## src/rtl/cache_types.sv

```systemverilog
// Shared types and widths for the data cache and its memory-side adapter.
package cache_types;

   localparam int LINE_BITS_C = 256;
   localparam int BEAT_BITS_C = 64;

   typedef enum logic [2:0] {
      IDLE,
      RD_REQ,
      RD_DATA,
      WR,
      DONE
   } adapter_state_t;

endpackage

```

## src/rtl/cacheline_adapter.sv

```systemverilog
// Cacheline adapter: turns one dfp line read/write into a BEATS-long burst
// on bmem, and returns an assembled read line with a single-cycle resp.
module cacheline_adapter
   import cache_types::*;
#(
   parameter int LINE_BITS = LINE_BITS_C,
   parameter int BEAT_BITS = BEAT_BITS_C
) (
   input  logic                 clk,
   input  logic                 rst,
   input  logic [31:0]          dfp_addr,
   input  logic                 dfp_read,
   input  logic                 dfp_write,
   input  logic [LINE_BITS-1:0] dfp_wdata,
   output logic [LINE_BITS-1:0] dfp_rdata,
   output logic                 dfp_resp,
   output logic [31:0]          bmem_addr,
   output logic                 bmem_read,
   output logic                 bmem_write,
   output logic [BEAT_BITS-1:0] bmem_wdata,
   input  logic                 bmem_ready,
   input  logic [31:0]          bmem_raddr,
   input  logic [BEAT_BITS-1:0] bmem_rdata,
   input  logic                 bmem_rvalid
);

   localparam int             BEATS     = LINE_BITS / BEAT_BITS;
   localparam int             CW        = (BEATS > 1) ? $clog2(BEATS) : 1;
   localparam logic [CW-1:0]  LAST      = CW'(BEATS - 1);
   localparam logic [31:0]    ADDR_MASK = 32'hFFFF_FFE0;

   adapter_state_t        state_q, state_d;
   logic [CW-1:0]         cnt_q, cnt_d;
   logic [31:0]           addr_q, addr_d;
   logic [LINE_BITS-1:0]  wbuf_q, wbuf_d;
   logic [LINE_BITS-1:0]  rbuf_q, rbuf_d;
   // rdata_q is the line the cache sees; it only moves when a read completes
   logic [LINE_BITS-1:0]  rdata_q, rdata_d;

   // State and buffer registers; reset abandons any burst in flight
   always_ff @(posedge clk or posedge rst) begin
      if (rst) begin
         state_q <= IDLE;
         cnt_q   <= '0;
         addr_q  <= '0;
         wbuf_q  <= '0;
         rbuf_q  <= '0;
         rdata_q <= '0;
      end else begin
         state_q <= state_d;
         cnt_q   <= cnt_d;
         addr_q  <= addr_d;
         wbuf_q  <= wbuf_d;
         rbuf_q  <= rbuf_d;
         rdata_q <= rdata_d;
      end
   end

   // Next-state and output decode; outputs depend on registers and bmem only
   always_comb begin
      state_d    = state_q;
      cnt_d      = cnt_q;
      addr_d     = addr_q;
      wbuf_d     = wbuf_q;
      rbuf_d     = rbuf_q;
      rdata_d    = rdata_q;
      dfp_resp   = 1'b0;
      bmem_read  = 1'b0;
      bmem_write = 1'b0;
      bmem_addr  = '0;
      bmem_wdata = '0;
      unique case (state_q)
         IDLE: begin
            // write wins if the cache illegally raises both
            if (dfp_write) begin
               addr_d  = dfp_addr & ADDR_MASK;
               wbuf_d  = dfp_wdata;
               cnt_d   = '0;
               state_d = WR;
            end else if (dfp_read) begin
               addr_d  = dfp_addr & ADDR_MASK;
               cnt_d   = '0;
               state_d = RD_REQ;
            end
         end
         RD_REQ: begin
            bmem_read = 1'b1;
            bmem_addr = addr_q;
            if (bmem_ready) state_d = RD_DATA;
         end
         RD_DATA: begin
            // beats tagged with another line's address are not ours
            if (bmem_rvalid && (bmem_raddr == addr_q)) begin
               rbuf_d[int'(cnt_q)*BEAT_BITS +: BEAT_BITS] = bmem_rdata;
               if (cnt_q == LAST) begin
                  cnt_d   = '0;
                  rdata_d = rbuf_d;
                  state_d = DONE;
               end else begin
                  cnt_d = cnt_q + CW'(1);
               end
            end
         end
         WR: begin
            bmem_write = 1'b1;
            bmem_addr  = addr_q;
            bmem_wdata = wbuf_q[int'(cnt_q)*BEAT_BITS +: BEAT_BITS];
            if (bmem_ready) begin
               if (cnt_q == LAST) begin
                  cnt_d   = '0;
                  state_d = DONE;
               end else begin
                  cnt_d = cnt_q + CW'(1);
               end
            end
         end
         DONE: begin
            dfp_resp = 1'b1;
            state_d  = IDLE;
         end
         default: state_d = IDLE;
      endcase
   end

   assign dfp_rdata = rdata_q;

endmodule
```

## config.mk

```make
export PLATFORM = ihp-sg13g2
export DESIGN_NAME = cacheline_adapter
export DESIGN_NICKNAME = d
export VERILOG_FILES = /design/src/rtl/cache_types.sv /design/src/rtl/cacheline_adapter.sv
export SDC_FILE = /design/constraint.sdc
export NUM_CORES = 2
export LEC_CHECK = 0
export ABC_AREA = 1
export BUFFER_PORTS_ARGS = -buffer_cell sg13g2_buf_2
export CAP_MARGIN = 20
export CORE_UTILIZATION = 45
export CTS_CLUSTER_DIAMETER = 150
export DETAILED_ROUTE_END_ITERATION = 10
export PLACE_DENSITY = 0.78
export SKIP_LAST_GASP = 1
export SLEW_MARGIN = 20
export SYNTH_ARGS = -nofsm -noshare
export SYNTH_HDL_FRONTEND = slang
export SYNTH_SLANG_ARGS = --single-unit
```

## constraint.sdc

```tcl
create_clock -name clk -period 16.2 [get_ports clk]
set_input_delay 0.81 -clock clk [delete_from_list [all_inputs] [get_ports clk]]
set_output_delay 0.81 -clock clk [all_outputs]
set_load 0.02 [all_outputs]
```

## ihp-sg13g2_excerpts/config.mk

```make
# Excerpt of ihp-sg13g2/config.mk
# The design's config.mk overrides what is set with ?=.
export DONT_USE_CELLS += \
sg13g2_lgcp_1 \
sg13g2_sighold \
sg13g2_slgcp_1 \
sg13g2_dfrbp_2
export MIN_ROUTING_LAYER    ?= Metal2
export MAX_ROUTING_LAYER    ?= Metal5
```

## ihp-sg13g2_excerpts/tech.lef

```lef
# Excerpt of ihp-sg13g2/lef/sg13g2_tech.lef
LAYER Metal1
  TYPE ROUTING ;
  DIRECTION HORIZONTAL ;
  PITCH 0.42 ;
  WIDTH 0.16 ;
END Metal1
LAYER Metal2
  TYPE ROUTING ;
  DIRECTION VERTICAL ;
  PITCH 0.48 ;
  WIDTH 0.20 ;
END Metal2
LAYER Metal3
  TYPE ROUTING ;
  DIRECTION HORIZONTAL ;
  PITCH 0.42 ;
  WIDTH 0.20 ;
END Metal3
LAYER Metal4
  TYPE ROUTING ;
  DIRECTION VERTICAL ;
  PITCH 0.48 ;
  WIDTH 0.20 ;
END Metal4
LAYER Metal5
  TYPE ROUTING ;
  DIRECTION HORIZONTAL ;
  PITCH 0.42 ;
  WIDTH 0.20 ;
END Metal5
# Excerpt of ihp-sg13g2/lef/sg13g2_stdcell.lef
SITE CoreSite
  CLASS CORE ;
  SIZE 0.48 BY 3.78 ;
END CoreSite
```

## ihp-sg13g2_excerpts/setRC.tcl

```tcl
# Excerpt of ihp-sg13g2/setRC.tcl
# kohm/um and pF/um, for estimates until the routed wires are extracted.
set_layer_rc -layer Metal2 -resistance 2.53519E-03 -capacitance 1.69121E-04
set_layer_rc -layer Metal3 -resistance 1.54329E-03 -capacitance 1.82832E-04
set_layer_rc -layer Metal4 -resistance 6.31424E-04 -capacitance 1.66454E-04
set_layer_rc -layer Metal5 -resistance 6.84051E-04 -capacitance 8.57431E-05
set_wire_rc -signal -resistance 2.07259E-03 -capacitance 1.73072E-04
set_wire_rc -clock -resistance 2.48603E-03 -capacitance 1.44812E-04
```

## ihp-sg13g2_excerpts/cells.lib

```liberty
/* Parts of the Liberty data used for synthesis and timing (excerpt, values as in the source).
   Cells: for some kinds of gate, the type with the most instances after synthesis. It also covers
   part of the worst setup path after synthesis. Delay tables are given for some arcs of that path,
   cut to the rows and columns near its slews and loads. Where several tables fit an arc's edges,
   the slowest sets its delay; tables that set no delay on this path are left out. Everything else
   is left out. */
/* ihp-sg13g2/lib/sg13g2_stdcell_typ_1p20V_25C.lib */
library (sg13g2_stdcell_typ_1p20V_25C) {
  delay_model : table_lookup;
  capacitive_load_unit (1,pf);
  leakage_power_unit : "1pW";
  time_unit : "1ns";
  voltage_unit : "1V";
  nom_temperature : 25;
  nom_voltage : 1.2;
  operating_conditions (sg13g2_stdcell_typ_1p20V_25C) {
    process : 1;
    temperature : 25;
    voltage : 1.2;
  }
  lu_table_template (TIMING_DELAY_7x7ds1) {
    variable_1 : input_net_transition;
    variable_2 : total_output_net_capacitance;
  }
  cell (sg13g2_buf_4) {
    area : 14.5152;
    pin (X) {
      direction : "output";
      function : "A";
      timing () {
        related_pin : "A";
        timing_sense : positive_unate;
        timing_type : combinational;
        cell_rise (TIMING_DELAY_7x7ds1) {
          index_1 ("0.0186, 0.0966");
          index_2 ("0.001, 0.0936");
          values ( \
            "0.0708627, 0.146472", \
            "0.112562, 0.189354" \
          );
        }
      }
    }
    pin (A) {
      direction : "input";
      capacitance : 0.00370215;
    }
  }
  cell (sg13g2_dfrbpq_1) {
    area : 48.9888;
    cell_leakage_power : 510.516;
    pin (Q) {
      direction : "output";
      function : "IQ";
    }
    pin (CLK) {
      direction : "input";
      capacitance : 0.00276968;
    }
    pin (D) {
      direction : "input";
      capacitance : 0.00141962;
    }
    pin (RESET_B) {
      direction : "input";
      capacitance : 0.00508666;
    }
    ff (IQ,IQN) {
      clear : "RESET_B'";
      clocked_on : "CLK";
      next_state : "D";
    }
  }
  cell (sg13g2_inv_1) {
    area : 5.4432;
    cell_leakage_power : 63.0032;
    pin (Y) {
      direction : "output";
      function : "!(A)";
    }
    pin (A) {
      direction : "input";
      capacitance : 0.00286745;
    }
  }
  cell (sg13g2_inv_2) {
    area : 7.2576;
    pin (Y) {
      direction : "output";
      function : "!(A)";
      timing () {
        related_pin : "A";
        timing_sense : negative_unate;
        timing_type : combinational;
        cell_rise (TIMING_DELAY_7x7ds1) {
          index_1 ("0.0186, 0.0966");
          index_2 ("0.001, 0.0468, 0.078");
          values ( \
            "0.0178818, 0.0843021, 0.127549", \
            "0.0336635, 0.126716, 0.171697" \
          );
        }
      }
    }
    pin (A) {
      direction : "input";
      capacitance : 0.00567488;
    }
  }
  cell (sg13g2_nand2_1) {
    area : 7.2576;
    cell_leakage_power : 81.2456;
    pin (Y) {
      direction : "output";
      function : "!(A*B)";
      timing () {
        related_pin : "A";
        timing_sense : negative_unate;
        timing_type : combinational;
        cell_fall (TIMING_DELAY_7x7ds1) {
          index_1 ("0.0186, 0.0966");
          index_2 ("0.001, 0.0234, 0.039");
          values ( \
            "0.0301493, 0.124142, 0.187883", \
            "0.0529312, 0.165599, 0.230177" \
          );
        }
      }
    }
    pin (A) {
      direction : "input";
      capacitance : 0.00288593;
    }
    pin (B) {
      direction : "input";
      capacitance : 0.00297812;
    }
  }
  cell (sg13g2_nand2_2) {
    area : 10.8864;
    pin (Y) {
      direction : "output";
      function : "!(A*B)";
      timing () {
        related_pin : "A";
        timing_sense : negative_unate;
        timing_type : combinational;
        cell_fall (TIMING_DELAY_7x7ds1) {
          index_1 ("0.0186, 0.0966");
          index_2 ("0.001, 0.0468");
          values ( \
            "0.027759, 0.128487", \
            "0.0486642, 0.169885" \
          );
        }
      }
    }
    pin (A) {
      direction : "input";
      capacitance : 0.00559162;
    }
    pin (B) {
      direction : "input";
      capacitance : 0.00571313;
    }
  }
  cell (sg13g2_nor2_1) {
    area : 7.2576;
    cell_leakage_power : 82.9235;
    pin (Y) {
      direction : "output";
      function : "!(A+B)";
    }
    pin (A) {
      direction : "input";
      capacitance : 0.00304068;
    }
    pin (B) {
      direction : "input";
      capacitance : 0.00291906;
    }
  }
  cell (sg13g2_nor2_2) {
    area : 10.8864;
    pin (Y) {
      direction : "output";
      function : "!(A+B)";
      timing () {
        related_pin : "A";
        timing_sense : negative_unate;
        timing_type : combinational;
        cell_rise (TIMING_DELAY_7x7ds1) {
          index_1 ("0.0186, 0.0966");
          index_2 ("0.001, 0.0234");
          values ( \
            "0.0393946, 0.106203", \
            "0.0627281, 0.136898" \
          );
        }
      }
    }
    pin (A) {
      direction : "input";
      capacitance : 0.00580332;
    }
    pin (B) {
      direction : "input";
      capacitance : 0.00560432;
    }
  }
  cell (sg13g2_xnor2_1) {
    area : 14.5152;
    pin (Y) {
      direction : "output";
      function : "!(A^B)";
      timing () {
        related_pin : "B";
        timing_sense : positive_unate;
        timing_type : combinational;
        when : "A";
        cell_rise (TIMING_DELAY_7x7ds1) {
          index_1 ("0.0186, 0.0966");
          index_2 ("0.001, 0.0234");
          values ( \
            "0.0680719, 0.134896", \
            "0.100331, 0.168662" \
          );
        }
      }
    }
    pin (A) {
      direction : "input";
      capacitance : 0.00562179;
    }
    pin (B) {
      direction : "input";
      capacitance : 0.00508831;
    }
  }
}
```

Yosys cells after proc, flatten, opt, wreduce, memory -nomap -nowiden:

Cells that the tools add are included.

* register bits after elaboration: 805
* input port bits: 390
* output and inout bits: 355

* add/sub/neg operators: 2
* eq/ne operators: 10
* shift operators: 3
* mux-type cells: 21
* reductions and logical operators: 11

Operators by type and width (number)
* bitwise mux 256 bit: 1
* variable shift 64 x 33 -> 256 bit (first input constant): 1
* variable part select 256 x 9 -> 64 bit: 1
* variable part select 64 x 33 -> 256 bit: 1
* 2-to-1 mux 32 bit: 3
* 2-to-1 mux 64 bit: 1
* negator 8 -> 33 bit: 1
* equality test 32 bit: 1
* 2-to-1 mux 3 bit: 6
* case mux 3 bit (4 select lines): 1
* 2-to-1 mux 2 bit: 5
* AND reduction 4 bit: 2
* equality test 3 x 2 -> 1 bit (second input constant): 2
* inequality test 2 bit (second input constant): 3
* case mux 2 bit (3 select lines): 1
* AND reduction 2 bit: 3
* equality test 3 x 1 -> 1 bit (second input constant): 1
* equality test 3 bit (second input constant): 1
* zero test 3 bit: 1
* 2-to-1 mux 1 bit: 3
* inequality test 3 bit (second input constant): 1
* AND reduction 3 bit: 1
* nonzero test 3 bit: 1
* adder 2 x 1 -> 2 bit (second input constant): 1
* other kinds (4): 4

Longest topological paths before layout:

* word-level depth: 4
* depth in mapped cells: 16
* depth with buffers taken out: 13

Least setup slack after synthesis:

OpenSTA, ideal clock, no wires.

* path type: input-to-reg
* from: input port bmem_raddr[24]
* to: register rdata_q[10], in the netlist dfp_rdata[10]
* setup time: 0.119 ns
* arrival: 1.807 ns
* data required time: 16.081 ns
* path slack: 14.274 ns
* stages: 15
* buffers on the path: 5
* cells stage by stage: buf_4 xnor2_1 nand2_2 inv_2 nand2_1 nor2_1 nand2_2 nor2_2 buf_8 nand3_1 buf_4 buf_16 buf_16 nand2_1 nand2_2

* longest elaborated chain between the ends: 3

Ends and longest elaborated chain
* from (decl): RTL line cacheline_adapter.sv:22 `input logic [31:0] bmem_raddr,`
* equality test 32 bit: RTL line cacheline_adapter.sv:93 `if (bmem_rvalid && (bmem_raddr == addr_q)) begin`
* logical AND 1 bit: RTL line cacheline_adapter.sv:93
* AND reduction 3 bit (no line)
* to (signal assigned): RTL line cacheline_adapter.sv:55 `rdata_q <= rdata_d;`
* to (decl): RTL line cacheline_adapter.sv:38 `logic [LINE_BITS-1:0] rdata_q, rdata_d;`

No other way between the ends.
A chain may end at the register's enable or synchronous reset.

Worst setup path in the final report:

* from: register cnt_q[0]
* to: output port bmem_wdata[1]

* longest elaborated chain between the ends: 2

Ends and longest elaborated chain
* from (decl): RTL line cacheline_adapter.sv:33 `logic [CW-1:0] cnt_q, cnt_d;`
* from (signal assigned): RTL line cacheline_adapter.sv:51 `cnt_q <= cnt_d;`
* variable part select 256 x 9 -> 64 bit: RTL line cacheline_adapter.sv:107 `bmem_wdata = wbuf_q[int'(cnt_q)*BEAT_BITS +: BEAT_BITS];`
* 2-to-1 mux 64 bit: RTL line cacheline_adapter.sv:72 `unique case (state_q)`
* to (decl): RTL line cacheline_adapter.sv:20 `output logic [BEAT_BITS-1:0] bmem_wdata,`

No other way between the ends.

Cells and area after synthesis, for the excerpt's cell types:

Instances and area
* dfrbpq_1: number 737, area of all instances 36104.7 sq um
* nand2_1: number 645, area of all instances 4681.2 sq um
* nor2_1: number 316, area of all instances 2293.4 sq um
* inv_1: number 292, area of all instances 1589.4 sq um
* nand2_2: number 205, area of all instances 2231.7 sq um
* buf_4: number 37, area of all instances 537.1 sq um
* inv_2: number 22, area of all instances 159.7 sq um
* xnor2_1: number 13, area of all instances 188.7 sq um
* nor2_2: number 13, area of all instances 141.5 sq um
* other types (19): number 1420, area of all instances 17952.3 sq um
* total: number 3700, area of all instances 65879.7 sq um

Slew, load and delay along the worst setup path after synthesis:

OpenSTA, ideal clock, no wires.

* path type: input-to-reg
* arrival at the input port: 0.8100 ns

Arcs
* buf_4: pins A to X, transitions rise to rise, slew at the input 0.0000 ns, load 0.0157 pF, arc delay 0.0729 ns
* xnor2_1: pins B to Y, transitions rise to rise, slew at the input 0.0324 ns, load 0.0057 pF, arc delay 0.0878 ns
* nand2_2: pins A to Y, transitions rise to fall, slew at the input 0.0787 ns, load 0.0086 pF, arc delay 0.0633 ns
* inv_2: pins A to Y, transitions fall to rise, slew at the input 0.0484 ns, load 0.0029 pF, arc delay 0.0271 ns
* nand2_1: pins A to Y, transitions rise to fall, slew at the input 0.0195 ns, load 0.0028 pF, arc delay 0.0382 ns
* nor2_1: pins B to Y, transitions fall to rise, slew at the input 0.0318 ns, load 0.0060 pF, arc delay 0.0691 ns
* nand2_2: pins B to Y, transitions rise to fall, slew at the input 0.0710 ns, load 0.0058 pF, arc delay 0.0610 ns
* nor2_2: pins A to Y, transitions fall to rise, slew at the input 0.0352 ns, load 0.0087 pF, arc delay 0.0679 ns
* buf_8: pins A to X, transitions rise to rise, slew at the input 0.0584 ns, load 0.0376 pF, arc delay 0.0896 ns
* nand3_1: pins A to Y, transitions rise to fall, slew at the input 0.0337 ns, load 0.0036 pF, arc delay 0.0646 ns
* buf_4: pins A to X, transitions fall to fall, slew at the input 0.0566 ns, load 0.0309 pF, arc delay 0.1016 ns
* buf_16: pins A to X, transitions fall to fall, slew at the input 0.0392 ns, load 0.1315 pF, arc delay 0.0962 ns
* buf_16: pins A to X, transitions fall to fall, slew at the input 0.0408 ns, load 0.0523 pF, arc delay 0.0828 ns
* nand2_1: pins A to Y, transitions fall to rise, slew at the input 0.0264 ns, load 0.0057 pF, arc delay 0.0387 ns
* nand2_2: pins A to Y, transitions rise to fall, slew at the input 0.0475 ns, load 0.0014 pF, arc delay 0.0365 ns

* arrival: 1.8073 ns
* data required time: 16.0811 ns
* path slack: 14.2738 ns

==> summary by stage <==
Finish
For this run, the number of standard cells in the final layout without fillers is 4774. The fraction of final layout cells sized beyond drive strength 1 is roughly 23%. 0 antenna diodes ended up in the layout. With fillers left out, the area of the finished cells amounts to slightly below 80000 um2. Relative to the synthesized area, the layout overhead comes to 17.1%. For this run, the share of the core covered by cells in the final layout is 53.4%. At the end of the flow, the number of nets in the layout was slightly above 5000. The number of fill cells is around 7800.

Placed design
The area after detailed placement is 71900 um2. The post-placement worst setup slack is around 13000 ps. Buffers placed on the I/O ports in this run total around 730. Once placement completed, the tool counted placed cells totaling around 4700. At the end of routability-driven placement, the weighted congestion stood at 0.658. The post-DP HPWL is roughly 130000 um.

Timing
The worst path uses 20.2% of the clock period. The max-fanout violation count is 1. The relative max-transition margin is 81.1%. The clock period could shrink to ~3300 ps. The final worst slack is around 13000 ps. Setup violations remaining at the end of the flow were counted as 0. The hold violation count in the final report is 0.

The final-layout setup total negative slack is 0 ps. The number of max-slew violations in the final report is 0. The slew at the pin closest to its max-slew limit is approximately 470 ps. The worst hold slack is around 280 ps. Setup repair after global routing left no endpoint under its margin.

The clock arrives with between 10 and 15 ps of skew. Derived from the worst setup path, the maximum achievable clock frequency is 306 MHz.

GRT
The initial antenna violation count is 1. For this run, the total global-route usage over all layers was measured as about 11%. The maximum number of pins on one net before global-route repair is 17. Global routing finished with a remaining overflow of 0. The via count of the first global-routing pass is roughly 30000. The first global-routing pass estimated between 200000 and 250000 um of wire.

Drt
The detailed router finished its first iteration with about 1600 violations. The wire length reported by the detailed router is about 160000 um. Summing over every cut layer, the via total after detailed routing is around 29000. The number of iterations in the first detailed-routing pass is 5. For this run, design rule violations remaining after detail routing come to 0. The detailed-route wire length per cell is 33.1 um. In this run the remaining antenna-violating nets after routing total 0. In the routed layout, each cell is associated on average with a via count of roughly 6.1.

Synthesis
The share of the yosys chip area belonging to registers is between 50% and 60%. The number of warnings printed during yosys synthesis is 1. The average instance in the mapped netlist occupies around 18 um2. The flip-flop and latch count after synthesis is between 700 and 800. The summed instance area of the synthesized netlist is 65900 um2. The share of Yosys cell area claimed by the top area cell type is 54.8%. The most frequently used flop master after synthesis is dfrbpq_1.

The commonest cells after synthesis are dfrbpq_1, nand2_1, nor2_1, inv_1, mux2_1. dfrbpq_1 takes more of the synthesized area than any other cell. Synthesis produced between 3000 and 4000 cells.

After synthesis, the netlist uses 28 different library cells. The leading cell type by number of instances after synthesis is dfrbpq_1. By area the synthesized netlist is led by dfrbpq_1, mux2_1, nand2_1.

Status
The final reports fail on max-fanout violations. The flow ran to the end, but the final reports show violations.

Clocking
The longest clock path from root to sink contains 3 buffers. The CTS buffer count is 110. The count of clock tree sinks is ~740. The CTS root buffer is buf_16. The clock tree synthesis step divided the H-tree into 4 levels. The post-cts hold buffer count is 0. The number of gates resized after CTS is 0. The insertion delay to the later sink of the worst-skew pair is roughly 350 ps. The clock tree from TritonCTS is done.

In this run the post-CTS setup repair buffer count came out at 0. The clock input transition at the sequential cells of the worst setup and hold paths is about 20 ps.

Power
The sequential group share of total power is between 50% and 60%. The peak supply drop is 3.78 mV. Summing internal, switching and leakage power gives approximately 6.0 mW. Combinational logic is responsible for around 22% of the overall power. In this run the static leakage power is ~4700 nW. For this design the ratio of total power to cell area is ~80 nW/um2. The share of total power dissipated in the clock network is between 20% and 30%. The internal power component is around 4.6 mW. The switching power of the nets is around 1.5 mW.

The switching portion of total power is approximately a quarter.

Worst hold path
The worst min-delay path endpoint is dfp_rdata[13]. In this run the most critical hold path is launched from dfp_rdata[13]. The cell depth of the worst min-delay path is 2. The tightest min-delay check is of the register to register type.

Floorplanning
The die boundary width is 418 um. For this floorplan the total number of well-tap instances is 0. The number of top-level pins is approximately 750. The y dimension of the die is 418 um. The region available for standard cell placement spans around 140000 um2. The full die area is ~170000 um2. The initial utilization of the core area, before any placement, comes to between 40% and 50%. After floorplanning, the core was divided into 100 placement rows.

Critical path
The origin of the critical flop-to-flop path is cnt_q[0]. The end of the worst register-to-register path is dfp_rdata[202]. The number of cells on the worst reg-to-reg path is 13. The startpoint class of the critical path is a register. The data arrival at the endpoint of the critical path is between 2000 and 2500 ps.

The kind of critical path is register to primary output. The top fanout value on the critical path is 8. For flop-to-flop paths, the worst setup slack is ~13000 ps. STA classifies the critical path endpoint as a primary output. The data required time at the worst endpoint is about 15000 ps.

Run
The tool flagged a number of max-cap violations equal to 0.
## layout by cell type (no fill, tap or decap), drive strengths merged, types with 150 or more instances in the layout
master and count:
a21oi 150, inv 321, o21ai 198, buf 1362, nor2 329, dfrbpq 737
nand4 257, nand2 850, mux2 262
## power groups by stage
stage,clock network (mW),registers [mW],logic (mW)
after floorplan,0,3.18,0.998
after global placement,0,3.11,1.30
after detailed placement,0,3.12,1.33
after CTS,1.57,3.10,1.33
after global routing,1.64,3.13,1.47
final,1.57,3.11,1.34
## worst max-delay path, stage by stage, from the launching register on
cell      delay, ps
dfrbpq_1        210
nor2_1          320
buf_1           320
buf_1           260
buf_1           240
buf_1           200
buf_1           210
a22oi_1         120
a21oi_1         100
buf_2           130
## cells by family (layout without fill, tap and decap cells)
kind of cell / after synthesis / in the layout / share of synthesized area (%)
simple gates: 1465 / 1465 / 18.8
flops: 737 / 737 / 54.8
buf+inv: 613 / 1683 / 9.36
compound gates: 604 / 604 / 9.37
mux: 262 / 262 / 7.22
xor+xnor: 18 / 18 / 0.397
other cells: 1 / 5 / 0.0110
## per-layer routing
layer   up-vias  track usage [%]  routed length [um]
Metal4        4            0.235                4790
Metal3      636             19.9               77000
Metal5        -                0                  45
Metal2    13600             25.8               76400
Metal1    15000                -                   -
## layout make-up
cell class	instances	area, um2	area share, %
flip-flops and latches	737	36100	46.8
multi-input cells	2349	23600	30.6
repair buffers	1248	10400	13.5
clock buffers	114	5170	6.70
inverters	320	1810	2.35
tie cells	5	36.3	0.0470
clock inverters	1	7.26	0.00941
## sequential cells by signal, summed over array words and instances, names as in the netlist
register and flops:
cnt_q 2, rbuf_q 193, state_q 3, addr_q 27, dfp_rdata 256, wbuf_q 256
## worst max-delay path by stage
stage	startpoint	end	slack, ps	cells past startpoint
finish	cnt_q[0]	bmem_wdata[1]	12930	9
global route	cnt_q[1]	bmem_wdata[1]	12590	9
CTS	cnt_q[1]	bmem_wdata[1]	12770	9
detailed placement	bmem_raddr[3]	rbuf_q[87]	12650	20
global placement	bmem_raddr[3]	rbuf_q[88]	12660	20
floorplan	rst	addr_q[10]	2830	1
Power figures use the tool's default switching activity.
